## config.mk

```make
export PLATFORM = asap7
export DESIGN_NAME = mc_ctrl_flat
export DESIGN_NICKNAME = d
export VERILOG_FILES = /design/src/rtl/mc_ctrl_if.sv /design/src/rtl/mc_ctrl.sv /design/src/flat_wrapper.sv
export SDC_FILE = /design/constraint.sdc
export NUM_CORES = 1
export LEC_CHECK = 0
export BUFFER_PORTS_ARGS = -buffer_cell BUFx2_ASAP7_75t_R
export CORE_MARGIN = 2
export CORE_UTILIZATION = 55
export CORNER = TC
export DETAILED_ROUTE_END_ITERATION = 12
export MAX_ROUTING_LAYER = M5
export PLACE_DENSITY = 0.85
export SETUP_SLACK_MARGIN = 2.0
export SLEW_MARGIN = 30
export SYNTH_ARGS = -nofsm -noshare
export SYNTH_HDL_FRONTEND = slang
export SYNTH_SLANG_ARGS = --single-unit
```

## constraint.sdc

```tcl
# times in ps, capacitances in fF
create_clock -name clk -period 720 [get_ports clk]
set_clock_uncertainty 5 [all_clocks]
set_input_delay 144 -clock clk [delete_from_list [all_inputs] [get_ports clk]]
set_output_delay 144 -clock clk [all_outputs]
set_load 5 [all_outputs]
```

## src/rtl/mc_ctrl_if.sv

```systemverilog
// Control bundle between the multi-cycle sequencer and the MIPS datapath.
// The master side is the sequencer: it reads instruction fields and the
// zero flag, and drives every enable, select and status signal.
interface mc_ctrl_if #(
   parameter int CNT_W = 32
);
   logic [5:0]       OPCode;
   logic [5:0]       FUNCode;
   logic             Zero;
   logic             PCWr;
   logic             IRWr;
   logic             RWE;
   logic             DWE;
   logic [1:0]       NPCOp;
   logic [1:0]       WAOp;
   logic [1:0]       WDOp;
   logic [1:0]       EXTOp;
   logic             ALUBOp;
   logic [1:0]       ALUOp;
   logic [2:0]       State;
   logic             Retire;
   logic             Illegal;
   logic [CNT_W-1:0] RetCnt;

   modport master (
      input  OPCode, FUNCode, Zero,
      output PCWr, IRWr, RWE, DWE, NPCOp, WAOp, WDOp, EXTOp, ALUBOp, ALUOp,
             State, Retire, Illegal, RetCnt
   );

   modport slave (
      output OPCode, FUNCode, Zero,
      input  PCWr, IRWr, RWE, DWE, NPCOp, WAOp, WDOp, EXTOp, ALUBOp, ALUOp,
             State, Retire, Illegal, RetCnt
   );
endinterface

```

## src/rtl/mc_ctrl.sv

```systemverilog
// Multi-cycle sequencing controller for the MIPS datapath.
// Steps each instruction through FETCH/DECODE/EXECUTE/MEMORY/WRITEBACK,
// latches an instruction class at the end of DECODE so later states never
// depend on the live IR fields, counts retired instructions and flags
// unsupported encodings. Enables are gated low for as long as reset is high.
module mc_ctrl #(
   parameter int CNT_W = 32
) (
   input  logic      clk,
   input  logic      reset,
   mc_ctrl_if.master bus
);

   typedef enum logic [2:0] {
      FETCH     = 3'd0,
      DECODE    = 3'd1,
      EXECUTE   = 3'd2,
      MEMORY    = 3'd3,
      WRITEBACK = 3'd4
   } state_t;

   typedef enum logic [3:0] {
      C_NOP  = 4'd0,
      C_ADDU = 4'd1,
      C_SUBU = 4'd2,
      C_ORI  = 4'd3,
      C_LUI  = 4'd4,
      C_LW   = 4'd5,
      C_SW   = 4'd6,
      C_BEQ  = 4'd7,
      C_J    = 4'd8,
      C_JAL  = 4'd9,
      C_JR   = 4'd10,
      C_ILL  = 4'd11
   } cls_t;

   state_t           state_r;
   cls_t             cls_r;
   logic [CNT_W-1:0] cnt_r;

   cls_t             dec_s;
   logic             pcwr_s;
   logic             irwr_s;
   logic             rwe_s;
   logic             dwe_s;
   logic [1:0]       npcop_s;
   logic [1:0]       waop_s;
   logic [1:0]       wdop_s;
   logic [1:0]       extop_s;
   logic             alubop_s;
   logic [1:0]       aluop_s;
   logic             retire_s;
   logic             illegal_s;

   // Classify the live IR fields; only meaningful while in DECODE.
   always_comb begin
      dec_s = C_ILL;
      case (bus.OPCode)
         6'b000000: begin
            case (bus.FUNCode)
               6'b100001: dec_s = C_ADDU;
               6'b100011: dec_s = C_SUBU;
               6'b001000: dec_s = C_JR;
               6'b000000: dec_s = C_NOP;
               default:   dec_s = C_ILL;
            endcase
         end
         6'b001101: dec_s = C_ORI;
         6'b001111: dec_s = C_LUI;
         6'b100011: dec_s = C_LW;
         6'b101011: dec_s = C_SW;
         6'b000100: dec_s = C_BEQ;
         6'b000010: dec_s = C_J;
         6'b000011: dec_s = C_JAL;
         default:   dec_s = C_ILL;
      endcase
   end

   // Sequencer state, latched instruction class and retired-instruction counter.
   always_ff @(posedge clk or posedge reset) begin
      if (reset) begin
         state_r <= FETCH;
         cls_r   <= C_NOP;
         cnt_r   <= {CNT_W{1'b0}};
      end else begin
         if (retire_s) begin
            cnt_r <= cnt_r + {{(CNT_W-1){1'b0}}, 1'b1};
         end else begin
            cnt_r <= cnt_r;
         end
         case (state_r)
            FETCH: state_r <= DECODE;
            DECODE: begin
               cls_r <= dec_s;
               case (dec_s)
                  C_ADDU, C_SUBU, C_ORI, C_LUI,
                  C_LW, C_SW, C_BEQ:   state_r <= EXECUTE;
                  C_JAL:               state_r <= WRITEBACK;
                  default:             state_r <= FETCH;
               endcase
            end
            EXECUTE: begin
               case (cls_r)
                  C_LW, C_SW:                    state_r <= MEMORY;
                  C_ADDU, C_SUBU, C_ORI, C_LUI:  state_r <= WRITEBACK;
                  default:                       state_r <= FETCH;
               endcase
            end
            MEMORY: begin
               case (cls_r)
                  C_LW:    state_r <= WRITEBACK;
                  default: state_r <= FETCH;
               endcase
            end
            WRITEBACK: state_r <= FETCH;
            default:   state_r <= FETCH;
         endcase
      end
   end

   // Per-state enables and selects; everything idles at 0 while reset is high.
   always_comb begin
      pcwr_s    = 1'b0;
      irwr_s    = 1'b0;
      rwe_s     = 1'b0;
      dwe_s     = 1'b0;
      npcop_s   = 2'b00;
      waop_s    = 2'b00;
      wdop_s    = 2'b00;
      extop_s   = 2'b00;
      alubop_s  = 1'b0;
      aluop_s   = 2'b00;
      retire_s  = 1'b0;
      illegal_s = 1'b0;
      if (reset) begin
         pcwr_s = 1'b0;
         irwr_s = 1'b0;
      end else begin
         case (state_r)
            FETCH: begin
               irwr_s = 1'b1;
               pcwr_s = 1'b1;
            end
            DECODE: begin
               case (dec_s)
                  C_J: begin
                     pcwr_s   = 1'b1;
                     npcop_s  = 2'b10;
                     retire_s = 1'b1;
                  end
                  C_JAL: begin
                     pcwr_s  = 1'b1;
                     npcop_s = 2'b10;
                  end
                  C_JR: begin
                     pcwr_s   = 1'b1;
                     npcop_s  = 2'b11;
                     retire_s = 1'b1;
                  end
                  C_NOP: retire_s = 1'b1;
                  C_ILL: begin
                     illegal_s = 1'b1;
                     retire_s  = 1'b1;
                  end
                  default: retire_s = 1'b0;
               endcase
            end
            EXECUTE: begin
               case (cls_r)
                  C_ADDU: aluop_s = 2'b00;
                  C_SUBU: aluop_s = 2'b01;
                  C_ORI: begin
                     aluop_s  = 2'b10;
                     alubop_s = 1'b1;
                  end
                  C_LUI: begin
                     aluop_s  = 2'b11;
                     alubop_s = 1'b1;
                  end
                  C_LW, C_SW: begin
                     alubop_s = 1'b1;
                     extop_s  = 2'b01;
                  end
                  C_BEQ: begin
                     aluop_s  = 2'b01;
                     extop_s  = 2'b01;
                     npcop_s  = 2'b01;
                     pcwr_s   = bus.Zero;
                     retire_s = 1'b1;
                  end
                  default: aluop_s = 2'b00;
               endcase
            end
            MEMORY: begin
               if (cls_r == C_SW) begin
                  dwe_s    = 1'b1;
                  retire_s = 1'b1;
               end else begin
                  dwe_s = 1'b0;
               end
            end
            WRITEBACK: begin
               rwe_s    = 1'b1;
               retire_s = 1'b1;
               case (cls_r)
                  C_ADDU, C_SUBU: waop_s = 2'b01;
                  C_LW:           wdop_s = 2'b01;
                  C_JAL: begin
                     waop_s = 2'b10;
                     wdop_s = 2'b10;
                  end
                  default: waop_s = 2'b00;
               endcase
            end
            default: retire_s = 1'b0;
         endcase
      end
   end

   assign bus.PCWr    = pcwr_s;
   assign bus.IRWr    = irwr_s;
   assign bus.RWE     = rwe_s;
   assign bus.DWE     = dwe_s;
   assign bus.NPCOp   = npcop_s;
   assign bus.WAOp    = waop_s;
   assign bus.WDOp    = wdop_s;
   assign bus.EXTOp   = extop_s;
   assign bus.ALUBOp  = alubop_s;
   assign bus.ALUOp   = aluop_s;
   assign bus.State   = state_r;
   assign bus.Retire  = retire_s;
   assign bus.Illegal = illegal_s;
   assign bus.RetCnt  = cnt_r;

endmodule
```

## src/flat_wrapper.sv

```systemverilog
// flat-port wrapper written by rule: the top's interface ports become plain ports
module mc_ctrl_flat 
#(
   parameter int CNT_W = 32
)
  (clk, reset, bus_OPCode, bus_FUNCode, bus_Zero, bus_PCWr, bus_IRWr, bus_RWE, bus_DWE, bus_NPCOp, bus_WAOp, bus_WDOp, bus_EXTOp, bus_ALUBOp, bus_ALUOp, bus_State, bus_Retire, bus_Illegal, bus_RetCnt);
  mc_ctrl_if #(.CNT_W(CNT_W)) bus_i ();
  input  logic clk;
  input  logic reset;
  input wire logic [$bits(bus_i.OPCode)-1:0] bus_OPCode;
  input wire logic [$bits(bus_i.FUNCode)-1:0] bus_FUNCode;
  input wire logic [$bits(bus_i.Zero)-1:0] bus_Zero;
  output wire logic [$bits(bus_i.PCWr)-1:0] bus_PCWr;
  output wire logic [$bits(bus_i.IRWr)-1:0] bus_IRWr;
  output wire logic [$bits(bus_i.RWE)-1:0] bus_RWE;
  output wire logic [$bits(bus_i.DWE)-1:0] bus_DWE;
  output wire logic [$bits(bus_i.NPCOp)-1:0] bus_NPCOp;
  output wire logic [$bits(bus_i.WAOp)-1:0] bus_WAOp;
  output wire logic [$bits(bus_i.WDOp)-1:0] bus_WDOp;
  output wire logic [$bits(bus_i.EXTOp)-1:0] bus_EXTOp;
  output wire logic [$bits(bus_i.ALUBOp)-1:0] bus_ALUBOp;
  output wire logic [$bits(bus_i.ALUOp)-1:0] bus_ALUOp;
  output wire logic [$bits(bus_i.State)-1:0] bus_State;
  output wire logic [$bits(bus_i.Retire)-1:0] bus_Retire;
  output wire logic [$bits(bus_i.Illegal)-1:0] bus_Illegal;
  output wire logic [$bits(bus_i.RetCnt)-1:0] bus_RetCnt;
  assign bus_i.OPCode = bus_OPCode;
  assign bus_i.FUNCode = bus_FUNCode;
  assign bus_i.Zero = bus_Zero;
  assign bus_PCWr = bus_i.PCWr;
  assign bus_IRWr = bus_i.IRWr;
  assign bus_RWE = bus_i.RWE;
  assign bus_DWE = bus_i.DWE;
  assign bus_NPCOp = bus_i.NPCOp;
  assign bus_WAOp = bus_i.WAOp;
  assign bus_WDOp = bus_i.WDOp;
  assign bus_EXTOp = bus_i.EXTOp;
  assign bus_ALUBOp = bus_i.ALUBOp;
  assign bus_ALUOp = bus_i.ALUOp;
  assign bus_State = bus_i.State;
  assign bus_Retire = bus_i.Retire;
  assign bus_Illegal = bus_i.Illegal;
  assign bus_RetCnt = bus_i.RetCnt;
  mc_ctrl #(.CNT_W(CNT_W)) u_core (.clk(clk), .reset(reset), .bus(bus_i));
endmodule
```

==> implementation parameters, run 1 <==
Parameter                              Value

Outcome
  Run status ... finished clean

Routing
  Routed len/inst ... about 1.7 um
  Routed wire length ... 747 um
  Via density per instance ... approximately 6.5
  Via Count ... between 2k and 3k
  DR pass1 iterations ... 2
  DRC violation count after routing ... 0
  Number of routed nets with antenna violations ... 0
  Number of DRC violations after detailed-routing iteration 0 ... 90

Cells and area
  Area overhead of the layout relative to synthesis ... 20.01%
  Post-layout instance count excluding filler cells ... 437
  Core occupancy in the finished layout ... 0.6821
  Post-route cell area ... about 46 um^2
  Number of nets at the end of the flow ... around 390
  Proportion of layout cells with a drive suffix above 1 ... 0.3581
  Layout fillers ... between 300 and 400
  Number of antenna cells inserted ... 0

Global route
  Peak-usage layer in the global routing report ... M2
  Total track usage ... 0.08029
  Vias in the first global route ... between 2k and 3k
  Global routing M4 resource utilization ... 0.02446
  M3 demand-to-capacity share in global routing ... 0.1250
  Wire length of the first global-routing pass ... roughly 1.2 mm
  Overall overflow remaining after global route ... 0
  M2 layer usage reported by global route ... 0.1309
  Pin count of the biggest net entering global routing ... 34

Place
  GPL Wtd Cong ... between 0.6 and 0.7
  Worst slack after detailed placement ... roughly 160 ps
  Number of input and output port buffers inserted ... between 60 and 70
  Cell area after placement ... 45.13 um^2
  Placed cell count ... 430
  Detailed placer's ending HPWL ... ~610 um

Die
  Initial standard-cell utilization of the core ... 0.5684
  I/O pin count ... 67
  Core outline area ... roughly 67 um^2
  Number of placement rows ... 30
  Die span in y ... 12.32 um
  Die Outline Area ... between 150 and 200 um^2
  Overall die width ... 12.32 um

Worst setup path
  Crit-path max FO ... 9
  Endpoint arrival time on the critical path ... 411 ps
  CP Launch Type ... primary input
  Launch instance of the worst register-to-register path ... u_core.bus.RetCnt[1]
  Critical path required time ... 571 ps
  Worst reg2reg path depth ... 7
  Setup crit end kind ... primary output
  Start point of the critical path ... bus_OPCode[3]
  Crit path kind ... primary input to primary output

Power
  Final total power ... 175.4 uW
  Power density over the cells ... 3843 nW/um^2
  Worst IR Drop VDD ... roughly 1.2 mV
  Total leakage power ... ~36 nW

STA
  Setup repair after global routing missed its margin ... no
  Final-report hold violation count ... 0
  Worst-case setup margin in the final layout ... ~160 ps
  Upper clock frequency limit ... approximately 1800 MHz
  Worst-case headroom to the max-slew limit ... 0.6887
  Post-route worst hold slack ... slightly below 60 ps
  Final min period ... 559.7 ps
  Number of pins with negative max-slew slack in the final report ... 0
  Count of endpoints failing setup in the final report ... 0
  Transition time at the pin with the least slew margin ... between 90 and 100 ps
  Period utilisation layout ... 0.7774
  TNS Setup ... 0 ps

Synthesis
  Post-synthesis instance total ... 281
  Synth top cells by count ... INVx1_ASAP7_75t_R, DFFASRHQNx1_ASAP7_75t_R, XNOR2x2_ASAP7_75t_R
  Average footprint of a synthesized cell ... roughly 0.14 um^2
  Most used DFF post-synth ... DFFASRHQNx1_ASAP7_75t_R
  Warning count from the yosys run ... 1
  Proportion of netlist area held by the largest area contributor ... 0.3887
  Area leader, netlist ... DFFASRHQNx1_ASAP7_75t_R
  Post-synth ARST share ... 1.000
  Fraction of the yosys area taken by sequential cells ... 0.3887
  Synth unique cells ... 32
  Synth Register Bits ... 39
  Largest cells by area after synthesis ... DFFASRHQNx1_ASAP7_75t_R, XNOR2x2_ASAP7_75t_R, INVx1_ASAP7_75t_R
  Mapped cell area ... around 38 um^2
  Cell with the most instances after synthesis ... INVx1_ASAP7_75t_R

Clocking
  Clock tree from TritonCTS ... done
  Total number of clock tree sinks ... 39
  CTS Hold Buffers Added ... 0
  Clock root buffer master ... BUFx2_ASAP7_75t_R
  Number of gates given a new drive strength after cts ... 0
  Clock latency on the worst-skew pair ... approximately 55 ps
  Post-CTS Setup Repair Bufs ... 0
  Depth of the CTS H-tree ... 2
  CTS max path bufs ... 2
  CTS clock-pin slew for the worst setup and hold paths ... 34 ps
  Cts bufs inserted ... 5

Min path
  Worst hold path depth ... 2
  Hold path startpoint ... u_core.bus.RetCnt[31]
  Class of the tightest hold or removal check ... flop to flop

Flow run
  # Max-Cap Violations ... 0
-- layer usage --
layer / routed length, um / up-vias
M1: - / 1103
M4: 88 / 41
M7: 0 / -
M3: 359 / 172
M5: 38 / 0
M6: 0 / 0
M2: 261 / 1544
-- cell usage in the layout, fill, tap and decap left out, types with 2 or more instances in the layout --
master                    n
BUFx2_ASAP7_75t_R        70
DFFASRHQNx1_ASAP7_75t_R  39
INVx1_ASAP7_75t_R        50
XNOR2x1_ASAP7_75t_R       2
NOR3x1_ASAP7_75t_R        2
AND2x2_ASAP7_75t_R       10
TIEHIx1_ASAP7_75t_R      39
OR2x2_ASAP7_75t_R         6
XOR2x2_ASAP7_75t_R        3
AND3x1_ASAP7_75t_R       12
OR5x1_ASAP7_75t_R        10
AOI221x1_ASAP7_75t_R      2
BUFx3_ASAP7_75t_R         2
NAND2x1_ASAP7_75t_R       7
AO32x1_ASAP7_75t_R        3
OA21x2_ASAP7_75t_R        6
AND4x1_ASAP7_75t_R        8
OAI21x1_ASAP7_75t_R       8
OR3x1_ASAP7_75t_R        20
OR4x1_ASAP7_75t_R        19
AND5x1_ASAP7_75t_R        3
OA211x2_ASAP7_75t_R       5
AO21x1_ASAP7_75t_R        6
AOI21x1_ASAP7_75t_R       2
NOR2x1_ASAP7_75t_R        7
XNOR2x2_ASAP7_75t_R      27
-- flip-flops by register name, indices dropped and copies added (netlist names) --
signal / count
u_core.bus.State: 3
u_core.cls_r: 4
u_core.bus.RetCnt: 32
-- path summary, 6_finish.rpt --
| check | to | slack, ps |
|---|---|---|
| max | bus_PCWr | 160 |
| min | u_core.bus.RetCnt[31] | 59 |
| max reg2reg | u_core.bus.RetCnt[25] | 288 |
| min reg2reg | u_core.bus.RetCnt[31] | 59 |
| max in group asynchronous | u_core.bus.RetCnt[27] | 518 |
| min in group asynchronous | u_core.bus.State[2] | 96 |
-- logic make-up (layout without fill, tap and decap cells) --
kind of cell / Yosys count / in the layout / share of synthesized area
AOI/OAI and AO/OA: 35 / 35 / 0.1104
xor gates and xnor gates: 32 / 32 / 0.1357
buffers and inverters: 67 / 125 / 0.09161
DFF: 39 / 39 / 0.3887
other: 2 / 40 / 0.002300
and+or+nand+nor: 106 / 106 / 0.2714
-- area by class of cell --
type / instances / area (um^2) / share of cell area
Multi-Input combinational cell: 173 / 19.68 / 0.4312
Sequential cell: 39 / 14.78 / 0.3239
Timing Repair Buffer: 67 / 4.913 / 0.1076
Inverter: 51 / 2.245 / 0.04919
Tap cell: 60 / 1.750 / 0.03833
Tie cell: 40 / 1.750 / 0.03833
Clock buffer: 5 / 0.3645 / 0.007985
Clock inverter: 2 / 0.1604 / 0.003513
-- worst max-delay path, stage by stage --
cell and delay (ps):
BUFx2_ASAP7_75t_R 28, OR4x1_ASAP7_75t_R 45, OR3x1_ASAP7_75t_R 38, OR3x1_ASAP7_75t_R 36, NAND3x1_ASAP7_75t_R 27, NAND2x1_ASAP7_75t_R 12
AND2x2_ASAP7_75t_R 22, OR3x1_ASAP7_75t_R 28, BUFx2_ASAP7_75t_R 27
-- report_power, final --
part           internal, mW  leakage, nW  switching [mW]  total, mW
Sequential           0.0561         6.22          0.0139     0.0699
Clock               0.00839        0.520          0.0215     0.0298
Combinational        0.0304         29.4          0.0452     0.0757
Total                0.0948         36.1          0.0806      0.175
Power figures use the tool's default switching activity.
==> run 2, diff against run 1 <==
--- a/config.mk
+++ b/config.mk
@@ -5,13 +5,14 @@
 export SDC_FILE = /design/constraint.sdc
 export NUM_CORES = 1
 export LEC_CHECK = 0
+export ABC_AREA = 1
 export BUFFER_PORTS_ARGS = -buffer_cell BUFx2_ASAP7_75t_R
 export CORE_MARGIN = 2
-export CORE_UTILIZATION = 55
+export CORE_UTILIZATION = 52
 export CORNER = TC
 export DETAILED_ROUTE_END_ITERATION = 12
 export MAX_ROUTING_LAYER = M5
-export PLACE_DENSITY = 0.85
+export PLACE_DENSITY = 0.82
 export SETUP_SLACK_MARGIN = 2.0
 export SLEW_MARGIN = 30
 export SYNTH_ARGS = -nofsm -noshare
==> constraint.sdc (replaced) <==
# times in ps, capacitances in fF
create_clock -name clk -period 455 [get_ports clk]
set_clock_uncertainty 5 [all_clocks]
set_input_delay 91 -clock clk [delete_from_list [all_inputs] [get_ports clk]]
set_output_delay 91 -clock clk [all_outputs]
set_load 5 [all_outputs]
==> run 2 against run 1 <==
Clock power is 100% higher. Cell count increased by 40%. Register-to-register slack got worse by 190 ps. Die area is 29% higher. Routed wire length grew 33%. Cell area rose by 34%.
==> implementation parameters, run 2 <==
Parameter                              Value

Power
  Total leakage power ... 48.13 nW (+33%)
  Proportion of power drawn by flip-flops and latches ... 0.294 (-0.105)
  Combinational fraction of design power ... 0.528 (+0.097)
  Worst IR Drop VDD ... 2.700 mV (+120%)
  Net Sw Frac ... 0.4955 (+0.03631)
  Internal portion of total power ... 168.6 uW (+78%)
  Power density over the cells ... 5479 nW/um^2 (+43%)
  Clock network fraction of total power ... 0.179 (+0.009)
  Power spent charging and discharging nets ... 165.6 uW (+110%)

Clocking
  Clock latency on the worst-skew pair ... 56 ps (about the same)
  CTS max path bufs ... 2 (unchanged)
  Total number of clock tree sinks ... 39 (unchanged)
  Clock tree from TritonCTS ... done
  Depth of the CTS H-tree ... 2 (unchanged)
  CTS Hold Buffers Added ... 0 (unchanged)
  Clock root buffer master ... BUFx2_ASAP7_75t_R
  CTS clock-pin slew for the worst setup and hold paths ... 40 ps (+6 ps)
  Cts bufs inserted ... 5 (unchanged)

Global route
  Wire length of the first global-routing pass ... 1.606 mm (+29%)
  Overall overflow remaining after global route ... 0 (unchanged)
  Total track usage ... 0.07955 (-0.0007397)
  Vias in the first global route ... 3550 (+35%)
  Pin count of the biggest net entering global routing ... 39 (+15%)

STA
  TNS Setup ... 0 ps (unchanged)
  Number of pins with negative max-slew slack in the final report ... 0 (unchanged)
  Upper clock frequency limit ... 2269 MHz
  Setup repair after global routing missed its margin ... no
  Worst-case headroom to the max-slew limit ... 0.6227 (-0.06604)
  Transition time at the pin with the least slew margin ... 120.7 ps (+21.13 ps)
  Final-report hold violation count ... 0 (unchanged)
  Final min period ... around 440 ps
  Count of endpoints failing setup in the final report ... 0 (unchanged)
  Period utilisation layout ... 0.9688
  Post-route worst hold slack ... 35.04 ps (-24.07 ps)

Synthesis
  Synth top cells by count ... NAND2x1_ASAP7_75t_R, INVx1_ASAP7_75t_R, NOR2x1_ASAP7_75t_R
  Fraction of the yosys area taken by sequential cells ... 0.2851 (-0.1036)
  Warning count from the yosys run ... 1 (unchanged)
  Mapped cell area ... 51.86 um^2 (+36%)
  Most used DFF post-synth ... DFFASRHQNx1_ASAP7_75t_R
  Post-synthesis instance total ... 433 (+54%)
  Cell with the most instances after synthesis ... NAND2x1_ASAP7_75t_R
  Post-synth ARST share ... 1.000 (unchanged)
  Area leader, netlist ... DFFASRHQNx1_ASAP7_75t_R
  Largest cells by area after synthesis ... DFFASRHQNx1_ASAP7_75t_R, NAND2x1_ASAP7_75t_R, XOR2x2_ASAP7_75t_R
  Synth unique cells ... 31 (-3.1%)
  Average footprint of a synthesized cell ... 0.1198 um^2 (-12%)
  Proportion of netlist area held by the largest area contributor ... 0.2851 (-0.1036)
  Synth Register Bits ... 39 (unchanged)

Routing
  Routed wire length ... 990 um (+33%)
  Number of routed nets with antenna violations ... 0 (unchanged)
  Via density per instance ... 6.002 (-8.3%)
  Number of DRC violations after detailed-routing iteration 0 ... 78 (-13%)
  Via Count ... 3679 (+29%)
  Routed len/inst ... 1.615 um (-5.5%)
  DRC violation count after routing ... 0 (unchanged)
  DR pass1 iterations ... 3 (+1)

Worst setup path
  Launch instance of the worst register-to-register path ... u_core.bus.RetCnt[0]
  CP Launch Type ... primary input
  Crit-path max FO ... 6 (-3)
  Crit path kind ... primary input to primary output
  Worst reg2reg path depth ... 10 (+3)
  R2R Setup Slk ... 98 ps (-190 ps)
  Reg-to-Reg End ... u_core.bus.RetCnt[29]
  Endpoint arrival time on the critical path ... 345 ps (-66 ps)
  Critical path required time ... 359 ps (-212 ps)
  Delay contributed by the slowest stage of the critical path ... 49 ps (+4 ps)
  Cell at the slowest stage of the critical path ... AND3x1_ASAP7_75t_R
  Sequence of cells on the critical path ... BUFx2 -> NOR2x2 -> AND3x1 -> NOR3x1 -> NAND2x1 -> AOI21x1 -> NAND2x1 -> NOR2x1 -> OR3x1 -> BUFx2
  Setup crit end kind ... primary output

Cells and area
  Area overhead of the layout relative to synthesis ... 17.63%
  Most frequent standard cell in the layout excluding fill and tap cells ... NAND2x1_ASAP7_75t_R
  Core occupancy in the finished layout ... 0.6351 (-0.04704)
  Proportion of layout cells with a drive suffix above 1 ... 0.2736 (-0.08452)
  Max reg flops ... 32 (unchanged)
  Post-layout instance count excluding filler cells ... 613 (+40%)
  Number of nets at the end of the flow ... 555 (+42%)
  Post-route cell area ... 61.00 um^2 (+34%)
  Number of antenna cells inserted ... 0 (unchanged)
  Commonest cells after routing, fill and taps aside ... NAND2x1_ASAP7_75t_R, BUFx2_ASAP7_75t_R, INVx1_ASAP7_75t_R, NOR2x1_ASAP7_75t_R

Die
  Initial standard-cell utilization of the core ... 0.5399 (-0.02849)
  Overall die width ... 13.99 um (+14%)
  Core outline area ... 96.05 um^2 (+44%)
  Die Outline Area ... 195.6 um^2 (+29%)
  Number of placement rows ... 36 (+20%)
  I/O pin count ... 67 (unchanged)
  Die span in y ... 13.99 um (+14%)

Place
  Cell area after placement ... 59.87 um^2 (+33%)
  Detailed placer's ending HPWL ... 812.5 um (+34%)
  Placed cell count ... 602 (+40%)
  Number of input and output port buffers inserted ... 65 (unchanged)
  GPL Wtd Cong ... 0.5794 (-6.2%)

Flow run
  # Max-Cap Violations ... 0 (unchanged)

Outcome
  Run status ... finished clean

Min path
  Class of the tightest hold or removal check ... primary input to asynchronous set/reset pin
-- run 2: changes by cell type in the layout (fill, tap and decap cells not counted), sizes merged, moves of 13 or more --
cell and delta:
OR3 -13, NAND3 +19, INV +18, XOR2 +27
OR4 -17, NOR2 +47, AND3 +15, XNOR2 -29
NAND2 +115
-- run 2: timing repair --
item,in CTS,in global routing
hold endpoints to repair,0,0
setup endpoints to repair,0,1
setup buffers,0,3
resized for setup,0,2
-- run 2: how the worst max path moves through the flow --
stage	start	end	slack, ps	depth (start not counted)
2_1_floorplan	reset	bus_WDOp[1]	13	5
3_3_place_gp	bus_OPCode[4]	bus_PCWr	9	11
3_5_place_dp	bus_OPCode[4]	bus_PCWr	5	11
4_1_cts	bus_OPCode[4]	bus_PCWr	4	11
5_1_grt	bus_OPCode[3]	bus_Retire	3	11
6_report	bus_OPCode[4]	bus_PCWr	14	10
-- run 2: cells by family (layout without fill, tap and decap cells) --
| family | Yosys count | after routing | share of synthesized area |
|---|---|---|---|
| AO/OA/AOI/OAI | 25 | 25 | 0.05370 |
| other | 2 | 40 | 0.001687 |
| XOR/XNOR | 30 | 30 | 0.09277 |
| flip-flops | 39 | 39 | 0.2851 |
| AND/OR/NAND/NOR | 258 | 258 | 0.4895 |
| buffers and inverters | 79 | 149 | 0.07731 |
-- run 2: through the flow --
step                power (mW)  worst slack [ps]
floorplan               0.2469             13.01
global placement        0.2719             9.301
detailed placement      0.2739             5.414
CTS                     0.3325             4.481
global route            0.3483             2.605
finish                  0.3342             14.19
-- run 2: area by class of cell --
cell class,count,area (um^2)
sequential,39,14.78
clock buffer,6,0.5686
clock inverter,2,0.1750
tie,40,1.750
timing repair buffer,72,5.526
fill,518,35.05
tap,72,2.100
inverter,69,3.062
multi-input combinational,313,33.04
-- run 2: per-layer routing --
metal / wire [um] / GRT usage / vias up
M7: 0 / - / -
M6: 0 / - / 0
M1: - / - / 1494
M5: 23 / 0.009104 / 0
M4: 90 / 0.02405 / 39
M3: 512 / 0.1357 / 164
M2: 363 / 0.1246 / 1982
-- run 2: power by group through the flow --
stage / combinational [mW] / clock [mW] / sequential [mW]
finish: 0.176 / 0.0597 / 0.0981
global route: 0.185 / 0.0635 / 0.0994
CTS: 0.173 / 0.0608 / 0.0982
detailed placement: 0.173 / 0 / 0.101
global placement: 0.172 / 0 / 0.100
floorplan: 0.148 / 0 / 0.0985
-- run 2: critical path, delay by kind of cell --
| family | cells | cell delay (ps) |
|---|---|---|
| buffers and inverters | 2 | 48 |
| AND/OR/NAND/NOR | 7 | 181 |
| AO/OA/AOI/OAI | 1 | 21 |
==> run 3, diff against run 2 <==
--- a/config.mk
+++ b/config.mk
@@ -6,7 +6,7 @@
 export NUM_CORES = 1
 export LEC_CHECK = 0
 export ABC_AREA = 1
-export BUFFER_PORTS_ARGS = -buffer_cell BUFx2_ASAP7_75t_R
+export BUFFER_PORTS_ARGS = -buffer_cell BUFx4_ASAP7_75t_R
 export CORE_MARGIN = 2
 export CORE_UTILIZATION = 52
 export CORNER = TC
==> run 3 against run 2 <==
First-iteration DRC count is 41% lower. Non-clock buffer count is 2 higher. Highest routed layer unchanged. Critical endpoint unchanged. Combinational power is 4% higher. Worst hold slack better by 17 ps. Largest cell class unchanged. Sequential power is 0.4% higher. Cell count is 0.33% higher. Via count is 1.3% higher. Total power is 1.4% higher. Core utilization is 2.3 points higher. Die area stayed put. Routed wire length is 2.8% higher. Maximum frequency is 1.1% lower.
==> implementation parameters, run 3 (synthesized netlist as in run 2, its figures left out) <==
Parameter                              Value

Outcome
  Run status ... finished clean

Cells and area
  Most frequent standard cell in the layout excluding fill and tap cells ... NAND2x1_ASAP7_75t_R
  Proportion of layout cells with a drive suffix above 1 ... 0.2818 (+0.008200)
  Area overhead of the layout relative to synthesis ... 21.82%
  Number of nets at the end of the flow ... 557 (+0.36%)
  Commonest cells after routing, fill and taps aside ... NAND2x1_ASAP7_75t_R, INVx1_ASAP7_75t_R, BUFx4_ASAP7_75t_R, NOR2x1_ASAP7_75t_R
  Max reg flops ... 32 (unchanged)
  Post-layout instance count excluding filler cells ... 615 (+0.33%)
  Number of antenna cells inserted ... 0 (unchanged)

STA
  Number of pins with negative max-slew slack in the final report ... 0 (unchanged)
  Worst-case headroom to the max-slew limit ... 0.6165 (-0.006150)
  Transition time at the pin with the least slew margin ... 122.7 ps (+1.968 ps)
  Count of endpoints failing setup in the final report ... 0 (unchanged)
  Final min period ... 445.9 ps (+5.125 ps)
  Upper clock frequency limit ... 2242 MHz (-1.1%)
  Final-report hold violation count ... 0 (unchanged)
  Period utilisation layout ... 0.9801 (+0.01126)
  Setup repair after global routing missed its margin ... yes

Die
  I/O pin count ... 67 (unchanged)
  Die span in y ... 13.99 um (unchanged)
  Number of placement rows ... 36 (unchanged)
  Die Outline Area ... 195.6 um^2 (unchanged)
  Overall die width ... 13.99 um (unchanged)
  Initial standard-cell utilization of the core ... 0.5399 (unchanged)
  Core outline area ... 96.05 um^2 (unchanged)

Clocking
  Cts bufs inserted ... 5 (unchanged)
  CTS max path bufs ... 2 (unchanged)
  CTS Hold Buffers Added ... 0 (unchanged)
  Depth of the CTS H-tree ... 2 (unchanged)
  Clock tree from TritonCTS ... done
  Clock latency on the worst-skew pair ... 55 ps (about the same)
  CTS clock-pin slew for the worst setup and hold paths ... 41 ps (about the same)
  Total number of clock tree sinks ... 39 (unchanged)
  Clock root buffer master ... BUFx2_ASAP7_75t_R

Global route
  Total track usage ... 0.08295 (+0.003398)
  Overall overflow remaining after global route ... 0 (unchanged)
  Pin count of the biggest net entering global routing ... 33 (-15%)
  Vias in the first global route ... 3536 (-0.39%)
  Wire length of the first global-routing pass ... 1.649 mm (+2.7%)

Flow run
  # Max-Cap Violations ... 0 (unchanged)

Routing
  Number of DRC violations after detailed-routing iteration 0 ... 46 (-41%)
  Via density per instance ... 6.059 (+0.95%)
  Routed wire length ... 1.018 mm (+2.8%)
  DR pass1 iterations ... 4 (+1)
  Number of routed nets with antenna violations ... 0 (unchanged)
  DRC violation count after routing ... 0 (unchanged)
  Via Count ... 3726 (+1.3%)
  Routed len/inst ... 1.655 um (+2.5%)

Worst setup path
  Setup crit end kind ... primary output
  Reg-to-Reg End ... u_core.bus.RetCnt[26]
  Endpoint arrival time on the critical path ... 350 ps (+5 ps)
  R2R Setup Slk ... 69 ps (-29 ps)
  Crit path kind ... primary input to primary output
  CP Launch Type ... primary input
  Launch instance of the worst register-to-register path ... u_core.bus.State[1]
  Worst reg2reg path depth ... 10 (unchanged)
  Start point of the critical path ... bus_OPCode[4]
  Crit-path max FO ... 5 (-1)
  Critical path required time ... 359 ps (about the same)
  Critical path endpoint ... bus_PCWr

Place
  Number of input and output port buffers inserted ... 65 (unchanged)
  Detailed placer's ending HPWL ... 845.3 um (+4.0%)
  GPL Wtd Cong ... 0.6058 (+4.6%)
  Placed cell count ... 605 (+0.50%)

Power
  Worst IR Drop VDD ... 1.867 mV (-31%)
  Power density over the cells ... 5366 nW/um^2 (-2.1%)
  Final total power ... 339.0 uW (+1.4%)
  Total leakage power ... 53.75 nW (+12%)

Min path
  Class of the tightest hold or removal check ... primary input to asynchronous set/reset pin
[run 3: cell count changes in the layout (fill, tap and decap cells not counted), sizes merged]
cell	delta
BUF	+3
INV	-1
[run 3: through the flow]
stage | util | cell area [um^2] | hold WS [ps] | setup TNS [ps] | setup WS (ps)
2_1_floorplan | - | 53.52 | 73.13 | 0 | 13.01
3_3_place_gp | 0.6451 | 61.97 | 77.52 | 0 | 8.464
3_5_place_dp | 0.6451 | 61.97 | 77.56 | -8.740 | -2.235
4_1_cts | 0.6527 | 62.69 | 51.21 | 0 | 5.994
5_1_grt | 0.6577 | 63.18 | 50.36 | -3.944 | -3.944
6_report | 0.6577 | 63.18 | 52.00 | 0 | 9.068
[run 3: layout make-up]
type	count	area, um^2
clock buffers	7	0.6415
flip-flops and latches	39	14.78
well taps	72	2.100
clock inverters	1	0.08748
fillers	506	32.88
multi-input cells	313	33.27
tie cells	40	1.750
repair buffers	74	7.480
inverters	69	3.062
[run 3: repair_timing]
item	CTS	global route
endpoints found under the setup margin	0	2
resized for setup	0	6
setup buffers	0	2
[run 3: worst max-delay path, cell delays in order]
cell	delay, ps
BUFx4_ASAP7_75t_R	26
NOR2x2_ASAP7_75t_R	18
INVx1_ASAP7_75t_R	23
NOR3x1_ASAP7_75t_R	28
NOR3x1_ASAP7_75t_R	24
NAND2x1_ASAP7_75t_R	21
AOI21x1_ASAP7_75t_R	21
NAND2x1_ASAP7_75t_R	17
NOR2x1_ASAP7_75t_R	17
OR3x1_ASAP7_75t_R	29
BUFx4_ASAP7_75t_R	31
[run 3: power breakdown]
part / total [mW] / internal (mW) / leakage (nW) / switching (mW)
logic: 0.183 / 0.0687 / 47.1 / 0.114
clock network: 0.0578 / 0.0236 / 0.819 / 0.0342
registers: 0.0985 / 0.0833 / 5.78 / 0.0151
[run 3: worst min path at each step]
stage	from	end	slack, ps	cells past startpoint
after floorplan	u_core.cls_r[3]	u_core.cls_r[3]	73	2
after detailed placement	u_core.cls_r[3]	u_core.cls_r[3]	78	2
final	reset	u_core.bus.RetCnt[11]	52	2
after global placement	u_core.bus.RetCnt[10]	u_core.bus.RetCnt[10]	78	3
after global routing	reset	u_core.bus.RetCnt[11]	50	2
after CTS	reset	u_core.bus.RetCnt[11]	51	2
[run 3: routing by layer]
metal	routed length [um]	GRT usage	vias to the layer above	part of all wire
M2	341	0.1276	1974	0.33
M7	0	-	-	0
M1	-	-	1498	-
M3	531	0.1370	217	0.52
M5	21	0.01076	0	0.021
M4	123	0.03254	37	0.12
M6	0	-	0	0
